<file path="src/rtl/fifo_pkg.sv">
// Shared definitions for the async FIFO: default sizes and pointer code conversions.
package fifo_pkg;

  localparam int FIFO_DSIZE = 8;
  localparam int FIFO_ASIZE = 4;

  // Conversions work on a wide container; callers zero-extend their pointer
  // and truncate the result, so one function serves every pointer width.
  localparam int PTR_MAXW = 32;

  function automatic logic [PTR_MAXW-1:0] bin2gray(input logic [PTR_MAXW-1:0] b);
    return b ^ (b >> 1);
  endfunction

  // XOR prefix from the MSB down; zero upper bits leave the result unaffected.
  function automatic logic [PTR_MAXW-1:0] gray2bin(input logic [PTR_MAXW-1:0] g);
    logic [PTR_MAXW-1:0] b;
    b[PTR_MAXW-1] = g[PTR_MAXW-1];
    for (int i = PTR_MAXW-2; i >= 0; i--) begin
      b[i] = b[i+1] ^ g[i];
    end
    return b;
  endfunction

endpackage

</file>
<file path="src/rtl/rr_arbiter.sv">
// Round-robin arbiter: search starts one past the last winner and wraps.
module rr_arbiter #(
  parameter int NREQ = 4,
  parameter int IDXW = (NREQ > 1) ? $clog2(NREQ) : 1
) (
  input  logic            clk,
  input  logic            rst,
  input  logic [NREQ-1:0] req,
  input  logic            enable,
  input  logic            advance,
  output logic [NREQ-1:0] gnt,
  output logic [IDXW-1:0] winner
);

  logic [IDXW-1:0] last_q;
  logic [IDXW-1:0] last_d;
  logic [IDXW:0]   sum;
  logic [IDXW-1:0] idx;
  logic            found;

  // Pick the first set request at or after last+1, wrapping modulo NREQ.
  always_comb begin
    gnt    = '0;
    winner = '0;
    found  = 1'b0;
    sum    = '0;
    idx    = '0;
    for (int off = 1; off <= NREQ; off++) begin
      sum = {1'b0, last_q} + (IDXW+1)'(off);
      if (sum >= (IDXW+1)'(NREQ)) begin
        sum = sum - (IDXW+1)'(NREQ);
      end
      idx = sum[IDXW-1:0];
      if (enable && !found && req[idx]) begin
        found       = 1'b1;
        gnt[idx]    = 1'b1;
        winner      = idx;
      end
    end
  end

  // Priority moves to the winner only on a cycle that actually writes.
  always_comb begin
    last_d = last_q;
    if (advance) begin
      last_d = winner;
    end
  end

  // Priority register; reset makes requester 0 first in line.
  always_ff @(posedge clk or posedge rst) begin
    if (rst) begin
      last_q <= IDXW'(NREQ-1);
    end else begin
      last_q <= last_d;
    end
  end

endmodule

</file>
<file path="src/rtl/fifo_wr_arbiter.sv">
// Write-side controller of the async FIFO: arbitrates requesters onto the single
// write port and owns the binary/Gray write pointer, full flag and occupancy.
module fifo_wr_arbiter
  import fifo_pkg::*;
#(
  parameter int NREQ  = 4,
  parameter int DSIZE = FIFO_DSIZE,
  parameter int ASIZE = FIFO_ASIZE
) (
  input  logic                  clk,
  input  logic                  rst,
  input  logic [NREQ-1:0]       req,
  input  logic [NREQ*DSIZE-1:0] req_data,
  output logic [NREQ-1:0]       gnt,
  input  logic [ASIZE:0]        wq2_rptr,
  output logic                  winc,
  output logic [ASIZE-1:0]      waddr,
  output logic [DSIZE-1:0]      wdata,
  output logic [ASIZE:0]        wptr,
  output logic                  wfull,
  output logic [ASIZE:0]        wcount
);

  localparam int PW   = ASIZE + 1;
  localparam int IDXW = (NREQ > 1) ? $clog2(NREQ) : 1;

  logic [PW-1:0]   wbin_q,   wbin_d;
  logic [PW-1:0]   wptr_q,   wptr_d;
  logic            wfull_q,  wfull_d;
  logic [PW-1:0]   wcount_q, wcount_d;
  logic [IDXW-1:0] winner;
  logic            arb_en;

  // No grant while full, and none while reset is held.
  assign arb_en = !wfull_q && !rst;

  rr_arbiter #(
    .NREQ (NREQ),
    .IDXW (IDXW)
  ) u_rr (
    .clk     (clk),
    .rst     (rst),
    .req     (req),
    .enable  (arb_en),
    .advance (winc),
    .gnt     (gnt),
    .winner  (winner)
  );

  assign winc  = |gnt;
  assign waddr = wbin_q[ASIZE-1:0];
  assign wptr  = wptr_q;
  assign wfull = wfull_q;
  assign wcount = wcount_q;

  // Route the granted requester's slice to the memory; zero when idle.
  always_comb begin
    wdata = '0;
    if (winc) begin
      wdata = req_data[winner*DSIZE +: DSIZE];
    end
  end

  // Next pointer, full compare against the synchronized read pointer, and
  // occupancy; full means MSB and next bit inverted, remaining Gray bits equal.
  always_comb begin
    wbin_d   = wbin_q + PW'(winc);
    wptr_d   = PW'(bin2gray(PTR_MAXW'(wbin_d)));
    wfull_d  = (wptr_d == {~wq2_rptr[ASIZE:ASIZE-1], wq2_rptr[ASIZE-2:0]});
    wcount_d = wbin_d - PW'(gray2bin(PTR_MAXW'(wq2_rptr)));
  end

  // Pointer, full and occupancy registers.
  always_ff @(posedge clk or posedge rst) begin
    if (rst) begin
      wbin_q   <= '0;
      wptr_q   <= '0;
      wfull_q  <= 1'b0;
      wcount_q <= '0;
    end else begin
      wbin_q   <= wbin_d;
      wptr_q   <= wptr_d;
      wfull_q  <= wfull_d;
      wcount_q <= wcount_d;
    end
  end

endmodule

</file>
<file path="config.mk">
export PLATFORM = ihp-sg13g2
export DESIGN_NAME = fifo_wr_arbiter
export DESIGN_NICKNAME = d
export VERILOG_FILES = /design/src/rtl/fifo_pkg.sv /design/src/rtl/rr_arbiter.sv /design/src/rtl/fifo_wr_arbiter.sv
export SDC_FILE = /design/constraint.sdc
export NUM_CORES = 1
export LEC_CHECK = 0
export BUFFER_PORTS_ARGS = -buffer_cell sg13g2_buf_4
export CAP_MARGIN = 40
export CORE_MARGIN = 20
export CORE_UTILIZATION = 35
export DETAILED_ROUTE_END_ITERATION = 6
export HOLD_SLACK_MARGIN = 0.1
export PLACE_DENSITY = 0.56
export SETUP_SLACK_MARGIN = 0.5
export SLEW_MARGIN = 20
export SYNTH_ARGS = -nofsm -noshare
export SYNTH_HDL_FRONTEND = slang
export SYNTH_SLANG_ARGS = --single-unit
</file>
<file path="constraint.sdc">
create_clock -name clk -period 4 [get_ports clk]
set_input_delay 0 -clock clk [delete_from_list [all_inputs] [get_ports clk]]
set_output_delay 0 -clock clk [all_outputs]
set_load 0.005 [all_outputs]
</file>
After elaboration in Yosys (flattened, before gate mapping)
Cells that the tools add are included.
{ "totals": {"out_inout_bits": 28, "ramBits": 0, "wordCells": 88, "in_bits": 43, "mem_bits_ro": 0, "latch_bits": 0, "regBits": 18, "memories": 0} }
{ "classes": {"n_reduce_logical": 18, "n_bitwise": 9, "shifts": 1, "add_sub_neg": 10, "eq_ne": 1, "div_mod_pow": 0, "mux": 32, "n_lt_le_gt_ge": 12, "mul": 0} }
{ "ops": {"columns": ["cell", "count"], "rows": [
  ["indexed part select 32 x 6 -> 8 bit", 1],
  ["2-to-1 mux 2 bit", 8],
  ["2-to-1 mux 4 bit", 4],
  ["greater-or-equal comparator 3 bit, second input constant", 4],
  ["logical AND 1 bit", 12],
  ["< comparator 2 x 3 -> 1 bit, second input constant", 4],
  ["bitwise OR 4 bit", 3],
  ["2-to-1 mux 1 bit", 11],
  ["binary-select mux 1 bit (select 2 bit)", 4],
  ["demux 1 bit (select 2 bit)", 4],
  ["greater-or-equal comparator 2 x 1 -> 1 bit, second input constant", 4],
  ["2-to-1 mux 8 bit", 1],
  ["subtractor 2 x 1 -> 2 bit, second input constant", 4],
  ["adder 2 x 2 -> 3 bit, second input constant", 2],
  ["adder 5 x 1 -> 5 bit", 1],
  ["== test 5 bit", 1],
  ["zero test 1 bit", 5],
  ["subtractor 5 bit", 1],
  ["XOR 5 x 4 -> 5 bit", 1],
  ["OR reduction 4 bit", 1],
  ["XOR 1 bit", 4],
  ["adder 2 x 1 -> 3 bit, second input constant", 1],
  ["adder 2 x 3 -> 3 bit, second input constant", 1],
  ["inverter 2 bit", 1]
]} }

Logic depth before layout (Yosys ltp)
Gate-level depths: netlist of the first run.
{ "logic_depth": {"depth_word": 23, "ltp_mapped": 9, "ltp_nobuf": 8} }

Hierarchy
A second synthesis of the first run with hierarchy kept.
{ "hier_totals": {"hier_cells": 269, "area_unflattened_um2": 3759.0} }
{ "by_module_without_submodules": {"columns": ["module", "instances", "seq_area_each_um2", "cells_each", "area_per_inst_um2"], "rows": [
  ["fifo_wr_arbiter", 1, 734.8, 189, 2795.8],
  ["rr_arbiter", 1, 98.0, 80, 963.3]
]} }

Least setup slack after synthesis of the first run
Ideal clock, no wire load.
{ "synth_path": {"path_type": "register to register", "startpoint": "reg wfull_q (netlist: wfull)", "endpoint": "reg wcount_q[3] (netlist: wcount[3])", "setup_slack_ns": 2.678, "setup_time_ns": 0.133, "synth_period_minus_slack_ns": 1.322, "arrival_ns": 1.189, "t_required_ns": 3.867, "path_buffers": 1, "stages_incl_launch_ff": 9, "cell_sequence": "dfrbpq_1 -> or2_1 -> buf_1 -> o21ai_1 -> a21oi_1 -> o21ai_1 -> and4_2 -> or4_1 -> nand4_1"} }
{ "synth_via": {"elab_chain_cells": 19, "elab_cells_between_ends": 25, "cone_classes": "2 x add/sub; 7 x mux; 3 x bitwise; 13 x reduce/logical"} }
{ "synth_lines": {"columns": ["item", "line_no", "source"], "rows": [
  ["start: declaration", "fifo_wr_arbiter.sv:29", "logic wfull_q, wfull_d;"],
  ["start signal: assignment", "fifo_wr_arbiter.sv:83", "wfull_q <= wfull_d;"],
  ["zero test 1 bit (*)", "fifo_wr_arbiter.sv:35", "assign arb_en = !wfull_q && !rst;"],
  ["logical AND 1 bit (*)", "fifo_wr_arbiter.sv:35", null],
  ["logical AND 1 bit", "rr_arbiter.sv:34", "if (enable && !found && req[idx]) begin"],
  ["2-to-1 mux 1 bit", "rr_arbiter.sv:34", null],
  ["zero test 1 bit", "rr_arbiter.sv:34", null],
  ["logical AND 1 bit (2 in a row)", "rr_arbiter.sv:34", null],
  ["2-to-1 mux 1 bit", "rr_arbiter.sv:34", null],
  ["zero test 1 bit", "rr_arbiter.sv:34", null],
  ["logical AND 1 bit (2 in a row)", "rr_arbiter.sv:34", null],
  ["2-to-1 mux 1 bit", "rr_arbiter.sv:34", null],
  ["zero test 1 bit", "rr_arbiter.sv:34", null],
  ["logical AND 1 bit (2 in a row)", "rr_arbiter.sv:34", null],
  ["2-to-1 mux 4 bit (*)", "rr_arbiter.sv:34", null],
  ["OR reduction 4 bit (*)", "fifo_wr_arbiter.sv:50", "assign winc = |gnt;"],
  ["adder 5 x 1 -> 5 bit (*)", "fifo_wr_arbiter.sv:67", "wbin_d = wbin_q + PW'(winc);"],
  ["subtractor 5 bit (*)", "fifo_wr_arbiter.sv:70", "wcount_d = wbin_d - PW'(gray2bin(PTR_MAXW'(wq2_rptr)));"],
  ["net wcount_d[3]", "fifo_wr_arbiter.sv:30", "logic [PW-1:0] wcount_q, wcount_d;"],
  ["end signal: assignment", "fifo_wr_arbiter.sv:84", "wcount_q <= wcount_d;"],
  ["end: declaration", "fifo_wr_arbiter.sv:30", null]
]} }
The timed path passes the listed nets; every way through them passes the cells marked *.
A chain may end at the register's enable or synchronous reset.

Final worst setup path of the first run
{ "layout_path": {"startpoint": "in rst", "endpoint": "out wdata[0]"} }
{ "layout_via": {"elab_chain_cells": 18, "elab_cells_between_ends": 29, "cone_classes": "1 x shift; 12 x mux; 3 x bitwise; 13 x reduce/logical"} }
{ "layout_lines": {"columns": ["item", "line_no", "source"], "rows": [
  ["start: declaration", "fifo_wr_arbiter.sv:11", "input logic rst,"],
  ["zero test 1 bit (no line) (*)", null, null],
  ["logical AND 1 bit (*)", "fifo_wr_arbiter.sv:35", null],
  ["logical AND 1 bit", "rr_arbiter.sv:34", null],
  ["2-to-1 mux 1 bit", "rr_arbiter.sv:34", null],
  ["zero test 1 bit", "rr_arbiter.sv:34", null],
  ["logical AND 1 bit (2 in a row)", "rr_arbiter.sv:34", null],
  ["2-to-1 mux 1 bit", "rr_arbiter.sv:34", null],
  ["zero test 1 bit", "rr_arbiter.sv:34", null],
  ["logical AND 1 bit (2 in a row)", "rr_arbiter.sv:34", null],
  ["2-to-1 mux 1 bit", "rr_arbiter.sv:34", null],
  ["zero test 1 bit", "rr_arbiter.sv:34", null],
  ["logical AND 1 bit (2 in a row)", "rr_arbiter.sv:34", null],
  ["2-to-1 mux 2 bit / 2-to-1 mux 4 bit (equally long branches)", "rr_arbiter.sv:34", null],
  ["indexed part select 32 x 6 -> 8 bit / OR reduction 4 bit (equally long branches)", "fifo_wr_arbiter.sv:60, fifo_wr_arbiter.sv:50", null],
  ["2-to-1 mux 8 bit (*)", "fifo_wr_arbiter.sv:59", "if (winc) begin"],
  ["end: declaration", "fifo_wr_arbiter.sv:18", "output logic [DSIZE-1:0] wdata,"]
]} }
Every way passes the cells marked *; elsewhere a longest branch is shown, timed or not.

==> results of run 1 <==
## state kept, by name (all words and copies together), names as in the netlist
register	count
wfull	1
u_rr.last_q	2
wcount	5
wbin_q	5
wptr	4
## cell usage in the layout, fill, tap and decap left out, types with 3 or more instances in the layout
cell type and count:
inv_1 17, a21oi_1 21, nand2_1 19, xnor2_1 21, nor2_1 15, buf_1 13
a221oi_1 3, xor2_1 4, mux2_1 9, and2_1 5, nand3_1 9, dfrbpq_1 17
nor2b_1 4, nor3_1 6, or2_1 3, dlygate4sd3_1 3, a21o_1 5, a22oi_1 4
nand4_1 3, buf_4 75, o21ai_1 19
## power groups by stage
stage               Clock, mW  Combinational (mW)  Sequential, mW
floorplan                   0               0.374           0.388
global placement            0               0.599           0.400
detailed placement          0               0.598           0.401
CTS                    0.0910               0.603           0.398
global route           0.0984               0.660           0.405
finish                 0.0883               0.595           0.397
## worst max-delay path: cells and delay by family
kind | cells | cell delay (ns)
AO/OA/AOI/OAI | 1 | 0.25
buffers and inverters | 5 | 0.94
multiplexers | 1 | 0.27
AND/OR/NAND/NOR | 2 | 0.27
## path summary, 6_finish.rpt
kind                                       end         from  cells past startpoint
worst max-delay path                  wdata[0]          rst                      9
worst min-delay path                     wfull  wq2_rptr[1]                      4
worst max register to register       wcount[3]        wfull                      7
worst min register to register         wptr[0]    wbin_q[1]                      1
max in group asynchronous              wptr[2]          rst                      4
min in group asynchronous       u_rr.last_q[1]          rst                      3
## layer usage
layer | up-vias | global-route usage | wire length, um
Metal1 | 904 | - | -
Metal2 | 790 | 0.129 | 3310
Metal5 | - | 0 | 0
Metal4 | 0 | 0 | 58
Metal3 | 19 | 0.113 | 3950
## per-stage QoR
stage	hold WS (ns)	area [um2]	setup slack, ns
after global placement	0.222	3870	2.43
after detailed placement	0.222	3870	2.44
after global routing	0.111	4010	2.07
final	0.102	4010	2.25
after CTS	0.103	4010	2.23
after floorplan	0.0921	2880	2.68
## final cells by class
type	instances	area (um2)	area share
timing repair buffer	86	1160	0.289
clock buffer	5	72.6	0.0181
clock inverter	3	16.3	0.00407
sequential	17	833	0.208
inverter	15	94.3	0.0235
multi-input combinational	167	1830	0.457
## logic make-up after synthesis
kind of cell / share of synthesized area
AO/OA/AOI/OAI: 0.178
XOR/XNOR: 0.126
buffers and inverters: 0.0743
flip-flops: 0.289
multiplexers: 0.0831
AND/OR/NAND/NOR: 0.249
==> flow_metrics.tcl, run 1 <==
set metrics [dict create \
    status "completed" \
    core_mm2 0.00785 \
    post-synth-top-area-cell "dfrbpq_1" \
    skew_ns 0.00208 \
    clk_pin_slew_worst_paths_ns 0.04 \
    dr.pass1.iters 4 \
    drc 0 \
    grt_max_degree 9 \
    drv_fanout 0 \
    hold_buffers 3 \
    hold_class "in -> reg" \
    max_freq_mhz 571 \
    grt_pass1_wl_mm 11.6 \
    yosysTopAreaCellShare 0.289 \
    yosys_warnings 1 \
    crit_arrival_ns 1.75 \
    areaGrowthSynthToFinish_pct 39.2 \
    p_sw_mw 0.357 \
    nFillCells 477 \
    synth-seq-area-share 0.289 \
    fin_nets 335 \
    ys_seq_elements 17 \
    row_count 23 \
    rsz0062_at_grt "false" \
    cts.sinks 17 \
    antenna_found_initial 0 \
    cts_tree "built" \
    p_total_mw 1.08 \
    synthFlopType "dfrbpq_1" \
    netSwitchingFraction 0.330 \
    slowest_stage "dlygate4sd3_1" \
    die_h_um 131 \
    diodes 0 \
    fin_crit_ns 1.75 \
    worstPathCellList "dlygate4sd3_1 -> buf_4 -> or2_1 -> a21oi_1 -> buf_1 -> buf_1 -> mux4_1 -> and2_1 -> buf_4" \
    final_layout_size_suffix_gt1_frac 0.283 \
    p_leak_nw 268 \
    place_hpwl_mm 6.16 \
    clk_latency_ns 0.18 \
    cp_max_fo 8 \
    die_w_um 131 \
    relSlewSlack 0.882 \
    routabilityCongestion 0.593 \
    power_density_mw_per_mm2 269 \
    seqPwrFrac 0.367 \
    vias 1713 \
    drtAntennaViolNets 0 \
    cts.path.max_buffers 2 \
    startpoint_type "input pin" \
    synthesis.area_mm2 0.00288 \
    clkPwrFrac 0.082 \
    post_cts_resize_count 0 \
    cts_buffers 5 \
    crit_type "in -> out" \
    combPwrFrac 0.551 \
    r2r_slack_ns 2.43 \
    cts_root_buf "buf_4" \
    overflow 0 \
    synth_area_leaders "dfrbpq_1 29%, xnor2_1 11%, a21oi_1 6.6%" \
    ctsHtreeMaxLevel 2 \
    num_tap_cells 0 \
    yosys.cell_types.count 33 \
    slew_viol_final 0 \
    start_util 0.367 \
    post-route-period-util 0.438 \
    cts_setup_buffers 0 \
    cp-end-kind "output pin" \
    max_cap_violations 0 \
    ios 71 \
    wl_per_cell_um 25.0 \
    drtIter0Drc 62 \
    synth_top_cells_by_count "21 x a21oi_1, 21 x xnor2_1, 19 x nand2_1, 19 x o21ai_1, 17 x dfrbpq_1" \
    gr-usage-all-layers 0.0602 \
    grt_pass1_vias 1843 \
    finalWirelength_mm 7.32 \
    netlist_instances 209 \
    ir_drop_uv 5690 \
    required_ns 4.00 \
    viasPerCell 5.85 \
    hold_viol 0 \
    timing_worst_slew_pin_value_ns 0.297 \
    p_int_mw 0.723 \
    instances_no_fill 293 \
    port_buffers 70 \
    die_area_mm2 0.0171 \
    setup_viol 0 \
    cp_slowest_stage_delay_ns 0.36 \
    utilization 0.511 \
    syn_nets 252 \
    avgSynthCellArea_um2 13.8 \
    dp_cells 282 \
    tns_ns 0 \
]
Note: power is estimated with default switching activity, not from simulation.
==> inputs of run 2 (changes only) <==
Settings changed: ABC_AREA set to 1, PLACE_DENSITY 0.56 to 0.57.
Clock period 4 ns to 1.8 ns, I/O delays scaled along.
==> run 2 against run 1 <==
Effect of this change: the flow now finishes with violations (setup timing); final cell count is 40% higher; clock skew is 0.0050 ns higher; die area fell by 1.7%; synthesized cell count increased by 10%; flip-flop and latch count is the same.
==> flow_metrics.tcl, run 2 <==
set metrics [dict create \
    drtIter0Drc 69 \
    cp_max_fo 6 \
    diodes 0 \
    ctsHtreeMaxLevel 2 \
    max_freq_mhz 521 \
    drtAntennaViolNets 0 \
    num_tap_cells 0 \
    worstPathCellList "xnor2_1 -> nand2_2 -> a21oi_2 -> nand2_2 -> nor2_2 -> nor2_2 -> nand2_2 -> a21oi_2 -> nand2_2 -> nand4_1 -> buf_2 -> nand2b_2 -> nand2_2 -> xnor2_1 -> nand2_2 -> nand2_2 -> nand2_2 -> nand2_2" \
    wl_metal3_mm 2.84 \
    ios 71 \
    row_count 22 \
    routabilityCongestion 0.532 \
    setup_viol 16 \
    start_util 0.379 \
    holdWs_ns 0.124 \
    final_cell_mix "79 x buf_1, 71 x buf_4, 42 x nand2_2" \
    fin_crit_ns 1.92 \
    grt_pass1_wl_mm 12.1 \
    post-synth-top-area-cell "dfrbpq_1" \
    status "complete, but fails checks" \
    syn_nets 273 \
    place_hpwl_mm 6.28 \
    finalWirelength_mm 7.93 \
    layout_commonest_cell "buf_1" \
    areaGrowthSynthToFinish_pct 84.1 \
    grt_pass1_vias 2008 \
    failed_checks "setup timing" \
    yosys_warnings 1 \
    synthFlopType "dfrbpq_1" \
    required_ns 1.87 \
    yosys.cell_types.count 28 \
    dr.pass1.iters 4 \
    hold_class "in -> reg" \
    ys_seq_elements 17 \
    crit_arrival_ns 1.99 \
    final_layout_size_suffix_gt1_frac 0.443 \
    drc 0 \
    max_cap_violations 0 \
    timing_worst_slew_pin_value_ns 0.233 \
    die_area_mm2 0.0168 \
    avgSynthCellArea_um2 12.2 \
    hold_viol 0 \
    synth_most_common_cell "nand2_1" \
    top_layer "Metal4" \
    netlist_instances 230 \
    relSlewSlack 0.907 \
    synthesis.area_mm2 0.00281 \
    grt_max_degree 9 \
    cts.sinks 17 \
    antenna_found_initial 0 \
    cp-end-kind "flop" \
    crit_type "reg -> reg" \
    port_buffers 70 \
    slew_viol_final 0 \
    setup_ws_ns -0.119 \
    path_common_cell "nand2_2" \
    yosysTopAreaCellShare 0.296 \
    clk_pin_slew_worst_paths_ns 0.04 \
    post-route-period-util 1.07 \
    cts_root_buf "buf_4" \
    die_h_um 130 \
    synth_top_cells_by_count "50 x nand2_1, 24 x inv_1, 17 x dfrbpq_1" \
    viasPerCell 4.85 \
    tns_ns -0.956 \
    nFillCells 381 \
    startpoint_type "flop" \
    synth_area_leaders "dfrbpq_1 30%, nand2_1 13%, xnor2_1 7.7%" \
    clk_latency_ns 0.19 \
    wl_per_cell_um 19.3 \
    drv_fanout 0 \
    cp_slowest_stage_delay_ns 0.23 \
    cts_buffers 5 \
    fin_nets 453 \
    gr-usage-all-layers 0.0623 \
    overflow 0 \
    wl_metal2_mm 4.89 \
    rsz0062_at_grt "true" \
    wl_metal4_um 207 \
    core_mm2 0.00742 \
    vias 1994 \
    cts_tree "built" \
    synth-seq-area-share 0.296 \
    skew_ns 0.00706 \
    cts.path.max_buffers 2 \
    slowest_stage "dfrbpq_2" \
    die_w_um 130 \
]
## run 2: cell count changes after synthesis, sizes merged, moves of 7 or more
cell    before  now
nand2       20   66
mux2         9    2
nand2b       2    9
inv         15   26
nand3        9   16
## run 2: layout make-up
class                   instances  area [um2]  share of cell area
flip-flops and latches         17         836               0.162
inverters                      26         183              0.0354
clock buffers                   5        72.6              0.0140
repair buffers                178        2140               0.413
clock inverters                 3        16.3             0.00316
multi-input cells             182        1930               0.373
## run 2: worst paths after layout
path                                 from   endpoint  slack [ns]  cells after the start
max in group asynchronous             rst  wcount[4]        1.08                      4
setup / recovery           u_rr.last_q[0]  wcount[4]       -0.12                     18
setup reg to reg           u_rr.last_q[0]  wcount[4]       -0.12                     18
hold reg to reg                 wbin_q[4]  wbin_q[4]        0.39                      3
hold / removal                wq2_rptr[4]      wfull        0.12                      4
min in group asynchronous             rst  wcount[2]        0.42                      3
## run 2: worst max-delay path, delay by kind of cell, from the launching register on
kind | cells | cell delay (ns)
AOI/OAI and AO/OA | 2 | 0.20
xor gates and xnor gates | 2 | 0.31
buffers and inverters | 1 | 0.13
and+or+nand+nor | 13 | 0.93
DFF | 1 | 0.23
## run 2: routing by layer
metal / vias up / GRT usage
Metal1: 1104 / -
Metal2: 854 / 0.173
Metal3: 36 / 0.0878
Metal4: 0 / 0
Metal5: - / 0
## run 2: logic make-up (layout without fill, tap and decap cells)
group | count (synthesis) | after routing | share of synthesized area
compound gates | 32 | 32 | 0.113
xor+xnor | 18 | 18 | 0.0930
buf+inv | 31 | 212 | 0.0852
flops | 17 | 17 | 0.296
mux | 2 | 2 | 0.0129
simple gates | 130 | 130 | 0.400
## run 2: per-stage QoR
| step | instance area [um2] | std cells | setup WS, ns | util |
|---|---|---|---|---|
| global placement | 4200 | 352 | -0.139 | 0.566 |
| global route | 5170 | 411 | -0.308 | 0.697 |
| floorplan | 2860 | 230 | 0.0104 | - |
| CTS | 4950 | 403 | -0.100 | 0.666 |
| finish | 5170 | 411 | -0.119 | 0.697 |
| detailed placement | 4200 | 352 | -0.160 | 0.566 |
## run 2: what timing repair did
action | CTS | global route
hold endpoints to repair | 3 | 0
pin swaps | 20 | 26
hold buffers | 6 | 0
setup buffers | 37 | 8
gates resized for setup | 55 | 32
endpoints found under the setup margin | 30 | 30
Power of run 2 is left out: the tool's default activity adds up to more than one toggle a clock period on the data nets, which glitch-free logic cannot reach.
==> inputs of run 3 (changes only) <==
Settings changed: ABC_AREA 1 to unset, PLACE_DENSITY 0.57 to 0.56, SLEW_MARGIN 20 to 30.
==> run 3 against run 2 <==
Effect of this change: final area shrank 12%; final cell count shrank 17%; core utilization shrank 12 points; the flow now finishes without violations; first-iteration DRC count grew 84%; die area grew 1.7%; via count shrank 4.9%; global-route usage grew 0.42 points; hold slack lost 0.014 ns; clock skew is essentially flat; clock-buffer cell count is the same.
==> flow_metrics.tcl, run 3 (synthesis gave the netlist of run 1 again) <==
set metrics [dict create \
    clk_latency_ns 0.19 \
    crit_type "reg -> reg" \
    slowest_stage "dfrbpq_2" \
    cp-end-kind "flop" \
    hold_class "in -> reg" \
    dr.pass1.iters 4 \
    die_area_mm2 0.0171 \
    fin_nets 382 \
    clkPwrFrac 0.076 \
    crit_arrival_ns 1.39 \
    num_tap_cells 0 \
    finalWirelength_mm 8.51 \
    worstPathCellList "nor2_2 -> nand4_1 -> xnor2_1 -> inv_1 -> mux2_1 -> o21ai_1 -> nor3_2 -> xnor2_1" \
    max_freq_mhz 756 \
    p_int_mw 1.83 \
    tns_ns 0 \
    utilization 0.577 \
    p_sw_mw 0.931 \
    startpoint_type "flop" \
    max_cap_violations 0 \
    die_w_um 131 \
    relSlewSlack 0.892 \
    cp_slowest_stage_delay_ns 0.20 \
    vias 1897 \
    port_buffers 70 \
    areaGrowthSynthToFinish_pct 57.2 \
    path_common_cell "xnor2_1" \
    cp-endpoint "wcount[4]" \
    cts.path.max_buffers 2 \
    row_count 23 \
    cts.sinks 17 \
    fin_crit_ns 1.32 \
    cp_top_family "simple AND/OR/NAND/NOR gates" \
    seqPwrFrac 0.325 \
    timing_worst_slew_pin_value_ns 0.272 \
    cts_buffers 5 \
    reg2reg_to "wcount[4]" \
    status "completed" \
    grt_max_degree 9 \
    nFillCells 467 \
    slew_viol_final 0 \
    seq_area_um2 842 \
    wl_metal3_mm 4.26 \
    p_leak_nw 239 \
    overflow 0 \
    antenna_found_initial 0 \
    top_layer "Metal4" \
    drc 0 \
    combPwrFrac 0.599 \
    r2r-start "wfull" \
    cp_num_cells 8 \
    diodes 0 \
    drtAntennaViolNets 0 \
    ir_drop_uv 4150 \
    skew_ns 0.00687 \
    layout_commonest_cell "buf_4" \
    r2r_slack_ns 0.48 \
    routabilityCongestion 0.604 \
    post-route-period-util 0.735 \
    final_cell_mix "75 x buf_4, 49 x buf_1, 21 x xnor2_1" \
    netSwitchingFraction 0.337 \
    rsz0062_at_grt "true" \
    wl_per_cell_um 25.0 \
    drv_fanout 0 \
    cts_root_buf "buf_4" \
    grt_pass1_vias 1999 \
    final_layout_size_suffix_gt1_frac 0.326 \
    die_h_um 131 \
    start_util 0.367 \
    cp_max_fo 6 \
    gr-usage-all-layers 0.0666 \
    critPathLaunch "wfull" \
    wl_metal2_mm 4.04 \
    clk_pin_slew_worst_paths_ns 0.04 \
    cts_tree "built" \
    drtIter0Drc 127 \
    viasPerCell 5.58 \
    multi_input_area_mm2 0.00189 \
    setup_viol 0 \
    hold_viol 0 \
    ios 71 \
    wl_metal4_um 205 \
    place_hpwl_mm 6.36 \
    grt_pass1_wl_mm 12.8 \
    power_density_mw_per_mm2 609 \
    core_mm2 0.00785 \
    worst-path-buf-inv 1 \
    ctsHtreeMaxLevel 2 \
    rr_worst_depth 8 \
    required_ns 1.87 \
]
-- run 3: cell count changes in the layout (fill, tap and decap cells not counted), moves of 7 or more --
cell     delta
nand2_2    -40
nor2_2     -10
a21oi_1    +11
nor2_1      +7
buf_8       -9
mux2_1      +7
a21oi_2     -7
buf_1      -30
nand3_1     -7
-- run 3: what timing repair did --
action                                  CTS  global route
hold buffers                              3             0
gates resized for setup                  22             9
endpoints found under the setup margin   15            14
hold endpoints to repair                  2             0
setup buffers                            34            11
pin swaps                                15            22
-- run 3: layout make-up --
type,instances,area share
clock buffers,5,0.0160
clock inverters,3,0.00361
repair buffers,133,0.357
inverters,15,0.0208
flip-flops and latches,17,0.186
multi-input cells,167,0.417
-- run 3: per-stage QoR --
stage	hold slack, ns	setup slack [ns]	power (mW)	instance area (um2)	instances
2_1_floorplan	0.0921	0.513	1.69	2880	209
3_3_place_gp	0.222	0.282	2.24	3890	284
3_5_place_dp	0.222	0.248	2.24	3890	284
4_1_cts	0.100	0.492	2.65	4370	329
5_1_grt	0.116	0.355	2.94	4530	340
6_report	0.110	0.477	2.76	4530	340
-- run 3: power groups by stage --
stage / sequential [mW] / clock, mW / combinational (mW)
after floorplan: 0.862 / 0 / 0.833
after global placement: 0.888 / 0 / 1.35
after detailed placement: 0.893 / 0 / 1.35
after CTS: 0.897 / 0.210 / 1.54
after global routing: 0.912 / 0.230 / 1.80
final: 0.898 / 0.209 / 1.65
-- run 3: routing by layer --
metal   GRT usage  vias to the layer above
Metal1          -                      998
Metal2      0.151                      855
Metal3      0.119                       44
Metal4          0                        0
Metal5          0                        -
-- run 3: tightest hold or removal path, delay by kind of cell --
kind                   cells  cell delay (ns)
XOR/XNOR                   1             0.07
buffers and inverters      1             0.06
AND/OR/NAND/NOR            2             0.13
-- run 3: worst min path at each step --
stage,depth (start not counted),slack [ns],start,to
after detailed placement,1,0.22,wptr[1],wptr[1]
after global routing,4,0.12,wq2_rptr[1],wfull
after floorplan,2,0.09,req[0],gnt[0]
after global placement,1,0.22,wptr[2],wptr[2]
after CTS,4,0.10,wq2_rptr[1],wfull
final,4,0.11,wq2_rptr[1],wfull
